`config.mk`:
```
export PLATFORM = asap7
export DESIGN_NAME = debug_hart_ctrl
export DESIGN_NICKNAME = d
export VERILOG_FILES = /design/src/rtl/debug_pkg.sv /design/src/rtl/debug_hart_csr.sv /design/src/rtl/debug_hart_ctrl.sv
export SDC_FILE = /design/constraint.sdc
export NUM_CORES = 1
export LEC_CHECK = 0
export BUFFER_PORTS_ARGS = -buffer_cell BUFx4_ASAP7_75t_R
export CAP_MARGIN = 20
export CORE_ASPECT_RATIO = 2
export CORE_UTILIZATION = 40
export CORNER = BC
export DETAILED_ROUTE_END_ITERATION = 7
export PLACE_DENSITY = 0.66
export SKIP_CTS_REPAIR_TIMING = 1
export SYNTH_ARGS = -nofsm -noshare
export SYNTH_HDL_FRONTEND = slang
export SYNTH_HIERARCHICAL = 1
export SYNTH_MINIMUM_KEEP_SIZE = 0
export SYNTH_SLANG_ARGS = --single-unit
```
`constraint.sdc`:
```
# times in ps, capacitances in fF
create_clock -name CLK -period 254 [get_ports CLK]
set_input_delay 50.8 -clock CLK [delete_from_list [all_inputs] [get_ports CLK]]
set_output_delay 50.8 -clock CLK [all_outputs]
set_load 5 [all_outputs]
```
`src/rtl/debug_pkg.sv`:
```
// debug_pkg: shared state encoding, abstract-register numbers and dcsr layout for the hart debug block.
package debug_pkg;
  typedef enum logic [1:0] {ST_RUNNING, ST_HALTING, ST_HALTED, ST_RESUMING} hart_state_e;
  localparam logic [15:0] REG_MISA      = 16'h0301;
  localparam logic [15:0] REG_MHARTID   = 16'h0F14;
  localparam logic [15:0] REG_DCSR      = 16'h07B0;
  localparam logic [15:0] REG_DPC       = 16'h07B1;
  localparam logic [15:0] REG_DSCRATCH0 = 16'h07B2;
  localparam logic [15:0] REG_DSCRATCH1 = 16'h07B3;
  localparam logic [15:0] REG_GPR0      = 16'h1000;
  localparam logic [2:0] CAUSE_EBREAK    = 3'd1;
  localparam logic [2:0] CAUSE_HALTREQ   = 3'd3;
  localparam logic [2:0] CAUSE_STEP      = 3'd4;
  localparam logic [2:0] CAUSE_RESETHALT = 3'd5;
  localparam int DCSR_EBREAKM = 15;
  localparam int DCSR_STEP    = 2;
  function automatic logic is_gpr(input logic [15:0] ad);
    return ad[15:5] == REG_GPR0[15:5];
  endfunction
endpackage

```
`src/rtl/debug_hart_csr.sv`:
```
// debug_hart_csr: dcsr/dpc/dscratch storage with write masking and read mux.
module debug_hart_csr import debug_pkg::*; #(
  parameter logic RESET_HALT = 1'b0
) (
  input  logic        CLK,
  input  logic        RST_N,
  input  logic        clr,
  input  logic        we,
  input  logic [15:0] ad,
  input  logic [31:0] wd,
  input  logic        cause_set,
  input  logic [2:0]  cause,
  input  logic        dpc_set,
  input  logic [31:0] pc,
  output logic [31:0] rd,
  output logic [31:0] dpc,
  output logic        step,
  output logic        ebreakm
);
  localparam logic [2:0] RST_CAUSE = RESET_HALT ? CAUSE_RESETHALT : 3'd0;
  logic [2:0]  cause_q;
  logic [31:0] dpc_q, scr0, scr1, dcsr;
  always_ff @(posedge CLK or negedge RST_N) begin
    if (!RST_N) begin
      ebreakm <= 1'b0;
      step    <= 1'b0;
      cause_q <= RST_CAUSE;
      dpc_q   <= '0;
      scr0    <= '0;
      scr1    <= '0;
    end else if (clr) begin
      ebreakm <= 1'b0;
      step    <= 1'b0;
      cause_q <= RST_CAUSE;
      dpc_q   <= '0;
      scr0    <= '0;
      scr1    <= '0;
    end else begin
      if (cause_set) cause_q <= cause;
      if (dpc_set) dpc_q <= pc;
      else if (we && ad == REG_DPC) dpc_q <= wd;
      if (we && ad == REG_DCSR) begin
        ebreakm <= wd[DCSR_EBREAKM];
        step    <= wd[DCSR_STEP];
      end
      if (we && ad == REG_DSCRATCH0) scr0 <= wd;
      if (we && ad == REG_DSCRATCH1) scr1 <= wd;
    end
  end
  // dpc is always halfword aligned on the way out
  assign dpc  = dpc_q & ~32'd1;
  assign dcsr = {4'd4, 12'd0, ebreakm, 6'd0, cause_q, 3'd0, step, 2'b11};
  assign rd   = ad == REG_DCSR      ? dcsr :
                ad == REG_DPC       ? dpc  :
                ad == REG_DSCRATCH0 ? scr0 :
                ad == REG_DSCRATCH1 ? scr1 : '0;
endmodule

```
`src/rtl/debug_hart_ctrl.sv`:
```
// debug_hart_ctrl: hart-side debug responder; halt/resume FSM, DM handshakes and GPR side port.
module debug_hart_ctrl import debug_pkg::*; #(
  parameter logic [31:0] MISA_VALUE = 32'h4000_1105,
  parameter logic [31:0] HARTID     = 32'd0,
  parameter logic        RESET_HALT = 1'b0
) (
  input  logic        CLK,
  input  logic        RST_N,
  input  logic        I_HALTREQ,
  input  logic        I_RESUMEREQ,
  input  logic        I_HARTRESET,
  input  logic        I_ACKHAVERESET,
  output logic        O_HALTED,
  output logic        O_RUNNING,
  output logic        O_RESUMEACK,
  output logic        O_HAVERESET,
  input  logic        AR_EN,
  input  logic        AR_WR,
  input  logic [15:0] AR_AD,
  input  logic [31:0] AR_WD,
  output logic [31:0] AR_RD,
  output logic        CORE_STALL,
  input  logic        CORE_IDLE,
  input  logic [31:0] CORE_PC,
  input  logic        CORE_EBREAK,
  input  logic        CORE_RETIRE,
  output logic        CORE_RESUME,
  output logic [31:0] CORE_RESUME_PC,
  output logic        CORE_RESET,
  output logic [4:0]  RF_AD,
  output logic        RF_WE,
  output logic [31:0] RF_WD,
  input  logic [31:0] RF_RD
);
  localparam hart_state_e RST_ST = RESET_HALT ? ST_HALTED : ST_RUNNING;
  hart_state_e state, state_nx;
  logic        halted, brk, stp, go_halt, ar_wr;
  logic [2:0]  cause_nx;
  logic [31:0] csr_rd, ar_val;
  logic        step, ebreakm;
  assign halted   = state == ST_HALTED;
  assign brk      = CORE_EBREAK && ebreakm;
  assign stp      = CORE_RETIRE && step;
  assign go_halt  = state == ST_RUNNING && (brk || stp || I_HALTREQ);
  assign cause_nx = brk ? CAUSE_EBREAK : stp ? CAUSE_STEP : CAUSE_HALTREQ;
  assign ar_wr    = AR_EN && AR_WR && halted;
  always_comb begin
    state_nx    = state;
    O_HALTED    = 1'b0;
    O_RUNNING   = 1'b0;
    CORE_STALL  = 1'b1;
    CORE_RESUME = 1'b0;
    case (state)
      ST_RUNNING: begin
        O_RUNNING  = 1'b1;
        CORE_STALL = 1'b0;
        if (go_halt) state_nx = ST_HALTING;
      end
      ST_HALTING: if (CORE_IDLE) state_nx = ST_HALTED;
      ST_HALTED: begin
        O_HALTED = 1'b1;
        if (I_RESUMEREQ && !I_HALTREQ && !O_RESUMEACK) state_nx = ST_RESUMING;
      end
      default: begin
        CORE_RESUME = 1'b1;
        state_nx    = ST_RUNNING;
      end
    endcase
  end
  always_ff @(posedge CLK or negedge RST_N) begin
    if (!RST_N) begin
      state       <= RST_ST;
      O_RESUMEACK <= 1'b0;
      O_HAVERESET <= 1'b0;
      AR_RD       <= '0;
    end else begin
      state       <= I_HARTRESET ? RST_ST : state_nx;
      O_RESUMEACK <= state == ST_RESUMING || (O_RESUMEACK && I_RESUMEREQ);
      O_HAVERESET <= I_HARTRESET || (O_HAVERESET && !I_ACKHAVERESET);
      if (AR_EN && !AR_WR) AR_RD <= ar_val;
    end
  end
  // anything outside HALTED reads as zero, mapped or not
  assign ar_val = !halted                ? '0         :
                  AR_AD == REG_MISA      ? MISA_VALUE :
                  AR_AD == REG_MHARTID   ? HARTID     :
                  is_gpr(AR_AD)          ? RF_RD      : csr_rd;
  assign CORE_RESET = I_HARTRESET;
  assign RF_AD      = AR_AD[4:0];
  assign RF_WD      = AR_WD;
  assign RF_WE      = ar_wr && is_gpr(AR_AD) && |AR_AD[4:0];
  debug_hart_csr #(.RESET_HALT(RESET_HALT)) u_csr (
    .CLK       (CLK),
    .RST_N     (RST_N),
    .clr       (I_HARTRESET),
    .we        (ar_wr),
    .ad        (AR_AD),
    .wd        (AR_WD),
    .cause_set (go_halt),
    .cause     (cause_nx),
    .dpc_set   (state == ST_HALTING && CORE_IDLE),
    .pc        (CORE_PC),
    .rd        (csr_rd),
    .dpc       (CORE_RESUME_PC),
    .step      (step),
    .ebreakm   (ebreakm)
  );
endmodule

```
==> impl_results.md, run 1 <==
* Crit end category: flip-flop
* Io pins at around 230
* Main flop type after synthesis: DFFASRHQNx1
* Buf+Inv Stages, Crit Path at 3
* Core area at around 300 µm²
* Synthesis Warnings at 33
* Critical path depth at 8
* Rel. slew slack at 0.6539
* Non-Filler Instances at approximately 1400
* Initial Utilization at 0.4077
* RD Place Congestion at approximately 0.57
* RSZ-0062 raised after global routing: true
* Total GRT Usage at 0.1022
* Final max-slew violation count at 0
* Total clock buffers created by CTS at 17
* Pre-antenna DRT Iters at 5
* Crit path launch type: flip-flop
* Remaining DRCs at 0
* Final setup violation count at 0
* Final Skew at between 6 and 7 ps
* WL M4 at approximately 340 µm
* Reg2reg end: u_csr/dpc_q[25]$_DFFE_PN0P_
* Port Buffers at roughly 230
* Final Cell Area at between 150 and 200 µm²
* Grt ovf at 0
* Die area at around 380 µm²
* Sink Count at between 100 and 150
* Slowest-stage cell, CP: DFFASRHQNx1
* Mapped cell area at ~120 µm²
* Setup_tns at 0 ps
* Power Dens Cells at about 12000 mW/mm²
* Routed WL per cell at 2.229 µm
* # nets final at 1366
* # rows at 90
* Crit-path max cell delay at approximately 42 ps
* Via-to-Cell Ratio at between 6 and 7
* Die H at around 27 µm
* Layout area overhead at 32.80%
* Clock Latency Late Sink at roughly 60 ps
* Async SR Flop Fraction at 1.000
* CP Max Fanout at 51
* Cells after DPL at 1398
* Vias in the first global route at between 8000 and 9000
* Final Hold Vio Count at 0
* Crit share post-route at 0.9867
* Area contributors post-synth: DFFASRHQNx1 (42%), OA211x2 (6.6%), BUFx2 (6.2%)
* Chip Width at approximately 14 µm
* WL M2 at ~1100 µm
* Detail Route Antenna Nets at 0
* Reg-to-Reg Start: state[1]$_DFFE_PN0P_
* Critical path startpoint: state[1]$_DFFE_PN0P_
* Worst Path Required at 308 ps
* VDD IR max at about 6.6 mV
* Share of layout cells above drive strength 1 at 0.4406
* Status: finished clean
* Cells along the critical path: BUFx3 > BUFx3 > AND3x1 > BUFx6f > AND2x2 > AO21x1 > OA211x2 > AO21x1
* Via count at between 9000 and 10000
* Worst R2R Path Depth at 8
* Critical Path End: u_csr/dpc_q[25]$_DFFE_PN0P_
* Yosys cell types at 36
* Root Driver: BUFx8
* Synth top area share at 0.4245
* CTS tree: built
* Worst Tran Pin Value at about 110 ps
* M3 Routed Length at ~1600 µm
* Final wirelength at 3199 µm
* Iter 0 DRT Violations at roughly 180
* Synthesized flop and latch total at around 140
* Avg Inst Size Synth at between 0.1 and 0.15 µm²
* Maxcap violations at 0
* Util after Layout at 0.5414
* Min-delay worst type: input port to async pin
* Max Fclk at around 4000 MHz
* Largest net degree at the start of global routing at 52
* Post-synth top area cell: DFFASRHQNx1
* Post-DP HPWL at 2464 µm
* Sequential area share after synthesis at 0.4245
* Clk pin slew, worst setup/hold paths at between 10 and 15 ps
* Placement-stage cell area at 153.0 µm²
* R2r setup slk at 3 ps
* H-Tree Depth at 4
* Crit path time final at 250.6 ps
* First-pass GRT wire length at just under 5000 µm
* Worst EP arrival at 305 ps
* Worst setup path class: flip-flop to flip-flop
* Crit path max-delay family: simple AND/OR/NAND/NOR gates
* Cell count after synthesis at between 900 and 1000
* Clk buf depth at 2
* Leak at approximately 90 nW
* Inserted Diodes at 0
[report_power, final]
group	internal [mW]	switching, mW
clock network	0.781	0.371
logic	0.168	0.206
registers	0.478	0.00883
[registers in the layout (all words and copies together), names as in the netlist]
| signal | cells |
|---|---|
| AR_RD | 32 |
| u_csr/ebreakm | 1 |
| u_csr/cause_q | 3 |
| u_csr/step | 1 |
| u_csr/dpc_q | 31 |
| O_RESUMEACK | 1 |
| O_HAVERESET | 1 |
| state | 2 |
| u_csr/scr0 | 32 |
| u_csr/scr1 | 32 |
[synthesized netlist by cell type (4+ instances only)]
| library cell | instances |
|---|---|
| NAND2x1 | 77 |
| AND3x1 | 5 |
| AO22x2 | 25 |
| OR2x2 | 6 |
| AOI221x1 | 10 |
| BUFx2 | 103 |
| AO22x1 | 7 |
| INVx1 | 138 |
| AO222x2 | 7 |
| AND4x1 | 32 |
| OA21x2 | 32 |
| DFFASRHQNx1 | 136 |
| AND2x4 | 5 |
| BUFx12f | 4 |
| NOR2x1 | 9 |
| AND2x2 | 77 |
| OR4x1 | 6 |
| AO32x1 | 43 |
| AND5x1 | 10 |
| AO21x1 | 82 |
| OA211x2 | 69 |
[stage by stage]
stage	hold slack (ps)	setup WS (ps)	total power [mW]
3_5_place_dp	39.12	-14.68	0.8658
3_3_place_gp	38.36	-14.41	0.8646
2_1_floorplan	33.90	4.800	0.7028
4_1_cts	-2.186	-23.66	2.019
5_1_grt	1.101	-0.1054	2.071
6_report	1.130	3.382	2.014
[logic make-up after synthesis]
| kind of cell | after synthesis | synth area share |
|---|---|---|
| AO/OA/AOI/OAI | 283 | 0.2667 |
| buffers and inverters | 249 | 0.1240 |
| AND/OR/NAND/NOR | 237 | 0.1837 |
| flip-flops | 136 | 0.4245 |
| other | 3 | 0.001081 |
[cells in the final DEF (no fill, tap or decap), types with 2 or more instances in the layout]
master,instances
AND3x1,4
INVx1,137
AO222x2,7
AND4x1,32
OA211x2,69
AO22x2,25
AO21x1,82
BUFx8,4
OR5x2,2
BUFx16f,16
OR2x2,6
OR4x1,6
DFFASRHQNx1,136
AO32x1,43
AND2x2,76
OA21x2,32
NOR2x1,9
AND2x4,6
BUFx6f,19
BUFx2,4
BUFx3,45
AOI221x1,10
AOI21x1,3
AO22x1,7
AO221x1,3
BUFx12,4
TIEHIx1,136
NAND2x1,77
OR3x1,3
AND5x1,9
BUFx4,228
INVx4,3
[metal layers]
metal,vias to the layer above,part of all wire,GRT usage
M6,0,0,0
M7,-,0,0
M3,705,0.50,0.2068
M2,5271,0.35,0.2164
M4,102,0.10,0.03849
M1,3661,-,-
M5,2,0.047,0.03977
[how the worst min path moves through the flow]
| stage | startpoint | to | cells after the start |
|---|---|---|---|
| after detailed placement | O_HAVERESET$_DFF_PN0_ | O_HAVERESET$_DFF_PN0_ | 1 |
| after floorplan | RST_N | AR_RD[0]$_DFFE_PN0P_ | 0 |
| after global placement | O_HAVERESET$_DFF_PN0_ | O_HAVERESET$_DFF_PN0_ | 1 |
| final | RST_N | u_csr/dpc_q[4]$_DFFE_PN0P_ | 1 |
| after CTS | I_ACKHAVERESET | O_HAVERESET$_DFF_PN0_ | 2 |
| after global routing | RST_N | u_csr/dpc_q[4]$_DFFE_PN0P_ | 1 |
[final cells by class]
cell class	instances	area, µm²
Fill cell	1614	136.6
Multi-Input combinational cell	520	55.05
Sequential cell	136	51.55
Timing Repair Buffer	293	30.05
Clock buffer	27	6.984
Inverter	138	6.051
Tie cell	137	5.992
Tap cell	180	5.249
Clock inverter	4	0.3353
(Power assumes the default switching activity.)
==> run 2, diff against run 1 <==
--- a/config.mk
+++ b/config.mk
@@ -8,10 +8,9 @@
 export BUFFER_PORTS_ARGS = -buffer_cell BUFx4_ASAP7_75t_R
 export CAP_MARGIN = 20
 export CORE_ASPECT_RATIO = 2
-export CORE_UTILIZATION = 40
+export CORE_UTILIZATION = 30
 export CORNER = BC
 export DETAILED_ROUTE_END_ITERATION = 7
-export PLACE_DENSITY = 0.66
 export SKIP_CTS_REPAIR_TIMING = 1
 export SYNTH_ARGS = -nofsm -noshare
 export SYNTH_HDL_FRONTEND = slang
==> impl_results.md, run 2 (synthesized netlist as in run 1, its figures left out) <==
* Final Skew at 4.576 ps (was 6.770 ps)
* # nets final at 1361 (was 1366)
* Power Dens Cells at 12070 mW/mm² (was 12490 mW/mm²)
* Grt ovf at 0 (unchanged)
* Crit end category: output pin (was flip-flop)
* Core area at 401.1 µm² (was 297.9 µm²)
* Reg-to-Reg Start: state[0]$_DFFE_PN0P_ (was state[1]$_DFFE_PN0P_)
* Worst hold margin at 5.342 ps (was 1.130 ps)
* Seq pwr share at 0.249 (was 0.242)
* Biggest registers after layout: AR_RD: 32 flops, u_csr/scr0: 32 flops, u_csr/scr1: 32 flops (unchanged)
* Largest net degree at the start of global routing at 73 (was 52)
* Die area at 494.1 µm² (was 381.5 µm²)
* Share of layout cells above drive strength 1 at 0.4388 (was 0.4406)
* Max Fclk at 4031 MHz (was 3990 MHz)
* RD Place Congestion at 0.5939 (was 0.5661)
* Total GRT Usage at 0.08251 (was 0.1022)
* Clock Latency Late Sink at 59 ps (was 62 ps)
* Fillers at 1952 (was 1614)
* Pre-antenna DRT Iters at 4 (was 5)
* Worst setup path class: flip-flop to output pin (was flip-flop to flip-flop)
* Worst R2R Path Depth at 8 (unchanged)
* Inserted Diodes at 0 (unchanged)
* Vias in the first global route at 8963 (was 8996)
* Crit path time final at 248.1 ps (was 250.6 ps)
* Maxcap violations at 0 (unchanged)
* Detail Route Antenna Nets at 0 (unchanged)
* Final Power at 1.951 mW (was 2.014 mW)
* Port Buffers at 229 (unchanged)
* WL M4 at 458 µm (was 335 µm)
* Worst Path Required at 203 ps (was 308 ps)
* Clock group share of total power at 0.558 (was 0.572)
* Root Driver: BUFx8 (unchanged)
* # rows at 105 (was 90)
* Rel. slew slack at 0.6557 (was 0.6539)
* Slowest-stage cell, CP: DFFASRHQNx1 (unchanged)
* Crit path launch type: flip-flop (unchanged)
* VDD IR max at 5.978 mV (was 6.627 mV)
* Status: finished clean (unchanged)
* Io pins at 232 (unchanged)
* WL M2 at 1424 µm (was 1125 µm)
* Crit path max-delay family: simple AND/OR/NAND/NOR gates (unchanged)
* First-pass GRT wire length at 5119 µm (was 4858 µm)
* Final Hold Vio Count at 0 (unchanged)
* Iter 0 DRT Violations at 341 (was 181)
* Layout area overhead at 33.06% (was 32.80%)
* Sw Share at 0.3220 (was 0.2909)
* Commonest non-fill, non-tap cells in the layout: BUFx4 (228), INVx1 (137), DFFASRHQNx1 (136), TIEHIx1 (136), AO21x1 (82) (unchanged)
* Final wirelength at 3416 µm (was 3199 µm)
* Via-to-Cell Ratio at 6.868 (was 6.788)
* Min-delay worst type: input port to async pin (unchanged)
* Worst Tran Pin Value at 110.2 ps (was 110.7 ps)
* Clk buf depth at 2 (unchanged)
* Die H at 30.45 µm (was 26.64 µm)
* H-Tree Depth at 4 (unchanged)
* Clk pin slew, worst setup/hold paths at 10 ps (about the same)
* Sink Count at 136 (unchanged)
* Routed WL per cell at 2.338 µm (was 2.229 µm)
* CTS tree: built (unchanged)
* CP Max Fanout at 4 (was 51)
* Chip Width at 16.23 µm (was 14.32 µm)
* Combinational Power Share at 0.193 (was 0.186)
* RSZ-0062 raised after global routing: false (was true)
* Total clock buffers created by CTS at 17 (unchanged)
* Psw at 628.2 µW (was 585.8 µW)
* Crit-path max cell delay at 42 ps (about the same)
* Reg2reg end: u_csr/dpc_q[18]$_DFFE_PN0P_ (was u_csr/dpc_q[25]$_DFFE_PN0P_)
* Placement-stage cell area at 153.9 µm² (was 153.0 µm²)
* M3 Routed Length at 1468 µm (was 1588 µm)
* Cells along the critical path: INVx1 > AND2x4 > AND3x4 > AND5x2 > BUFx6f (was BUFx3 > BUFx3 > AND3x1 > BUFx6f > AND2x2 > AO21x1 > OA211x2 > AO21x1)
* Final Cell Area at 161.6 µm² (was 161.3 µm²)
* P_int at 1.322 mW (was 1.428 mW)
* Final setup violation count at 0 (unchanged)
* Via count at 10030 (was 9741)
* Multi-input gate area at 55.05 µm² (unchanged)
* Final max-slew violation count at 0 (unchanged)
* Leak at 91.56 nW (was 92.24 nW)
* Seq. cell area at 51.55 µm² (unchanged)
* Commonest non-fill, non-tap cell in the layout: BUFx4 (unchanged)
* Initial Utilization at 0.3028 (was 0.4077)
* R2r setup slk at 19 ps (was 3 ps)
* Post-DP HPWL at 2548 µm (was 2464 µm)
* Worst EP arrival at 197 ps (was 305 ps)
* Buf+Inv Stages, Crit Path at 2 (was 3)
* Remaining DRCs at 0 (unchanged)
* Critical path startpoint: state[1]$_DFFE_PN0P_ (unchanged)
* Crit share post-route at 0.9766 (was 0.9867)
run 2: cell count changes in the layout (fill, tap and decap cells not counted), moves of 2 or more:
cell,before,now
BUFx3,45,38
INVx3,1,5
INVx5,0,4
BUFx12,4,1
BUFx2,4,2
BUFx6f,19,21
BUFx8,4,2
run 2: area by class of cell:
type                            instances  area share
Clock buffer                           20     0.03582
Clock inverter                         12    0.008030
Inverter                              138     0.03744
Multi-Input combinational cell        520      0.3407
Sequential cell                       136      0.3190
Tap cell                              210     0.03790
Tie cell                              137     0.03708
Timing Repair Buffer                  288      0.1840
run 2: through the flow:
step	utilization	setup slack [ps]	TNS, ps	std cells
floorplan	-	4.800	0	1042
global placement	0.3836	-13.66	-362.8	1426
detailed placement	0.3836	-13.83	-390.0	1426
CTS	0.4013	-19.11	-19.11	1458
global route	0.4029	0.04620	0	1461
finish	0.4029	5.939	0	1461
run 2: layer usage:
metal | track usage | up-vias | part of all wire
M5 | 0.01976 | 0 | 0.019
M4 | 0.03252 | 44 | 0.13
M7 | 0 | - | 0
M2 | 0.2118 | 5554 | 0.42
M6 | 0 | 0 | 0
M1 | - | 3652 | -
M3 | 0.1444 | 784 | 0.43
run 2: worst reg2reg max path, stage delays in order, from the launching register on:
cell and delay (ps):
DFFASRHQNx1 44, BUFx3 20, INVx1 12, AND3x1 36, INVx1 19, BUFx3 28
AO21x1 28, OA211x2 26, AO21x1 17
run 2: power by group through the flow:
stage / registers (mW) / clock network, mW / logic (mW)
final: 0.486 / 1.09 / 0.376
after global routing: 0.486 / 1.13 / 0.392
after CTS: 0.486 / 1.10 / 0.374
after detailed placement: 0.495 / 0 / 0.373
after global placement: 0.495 / 0 / 0.372
after floorplan: 0.495 / 0 / 0.208
run 2: how the worst max path moves through the flow:
stage                                 end  slack (ps)  cells past startpoint
finish                              RF_WE           6                      5
global route                        RF_WE        0.05                      5
CTS                                 RF_WE         -19                      5
detailed placement   AR_RD[8]$_DFFE_PN0P_         -14                     10
global placement     AR_RD[8]$_DFFE_PN0P_         -14                     10
floorplan           AR_RD[17]$_DFFE_PN0P_           5                      8
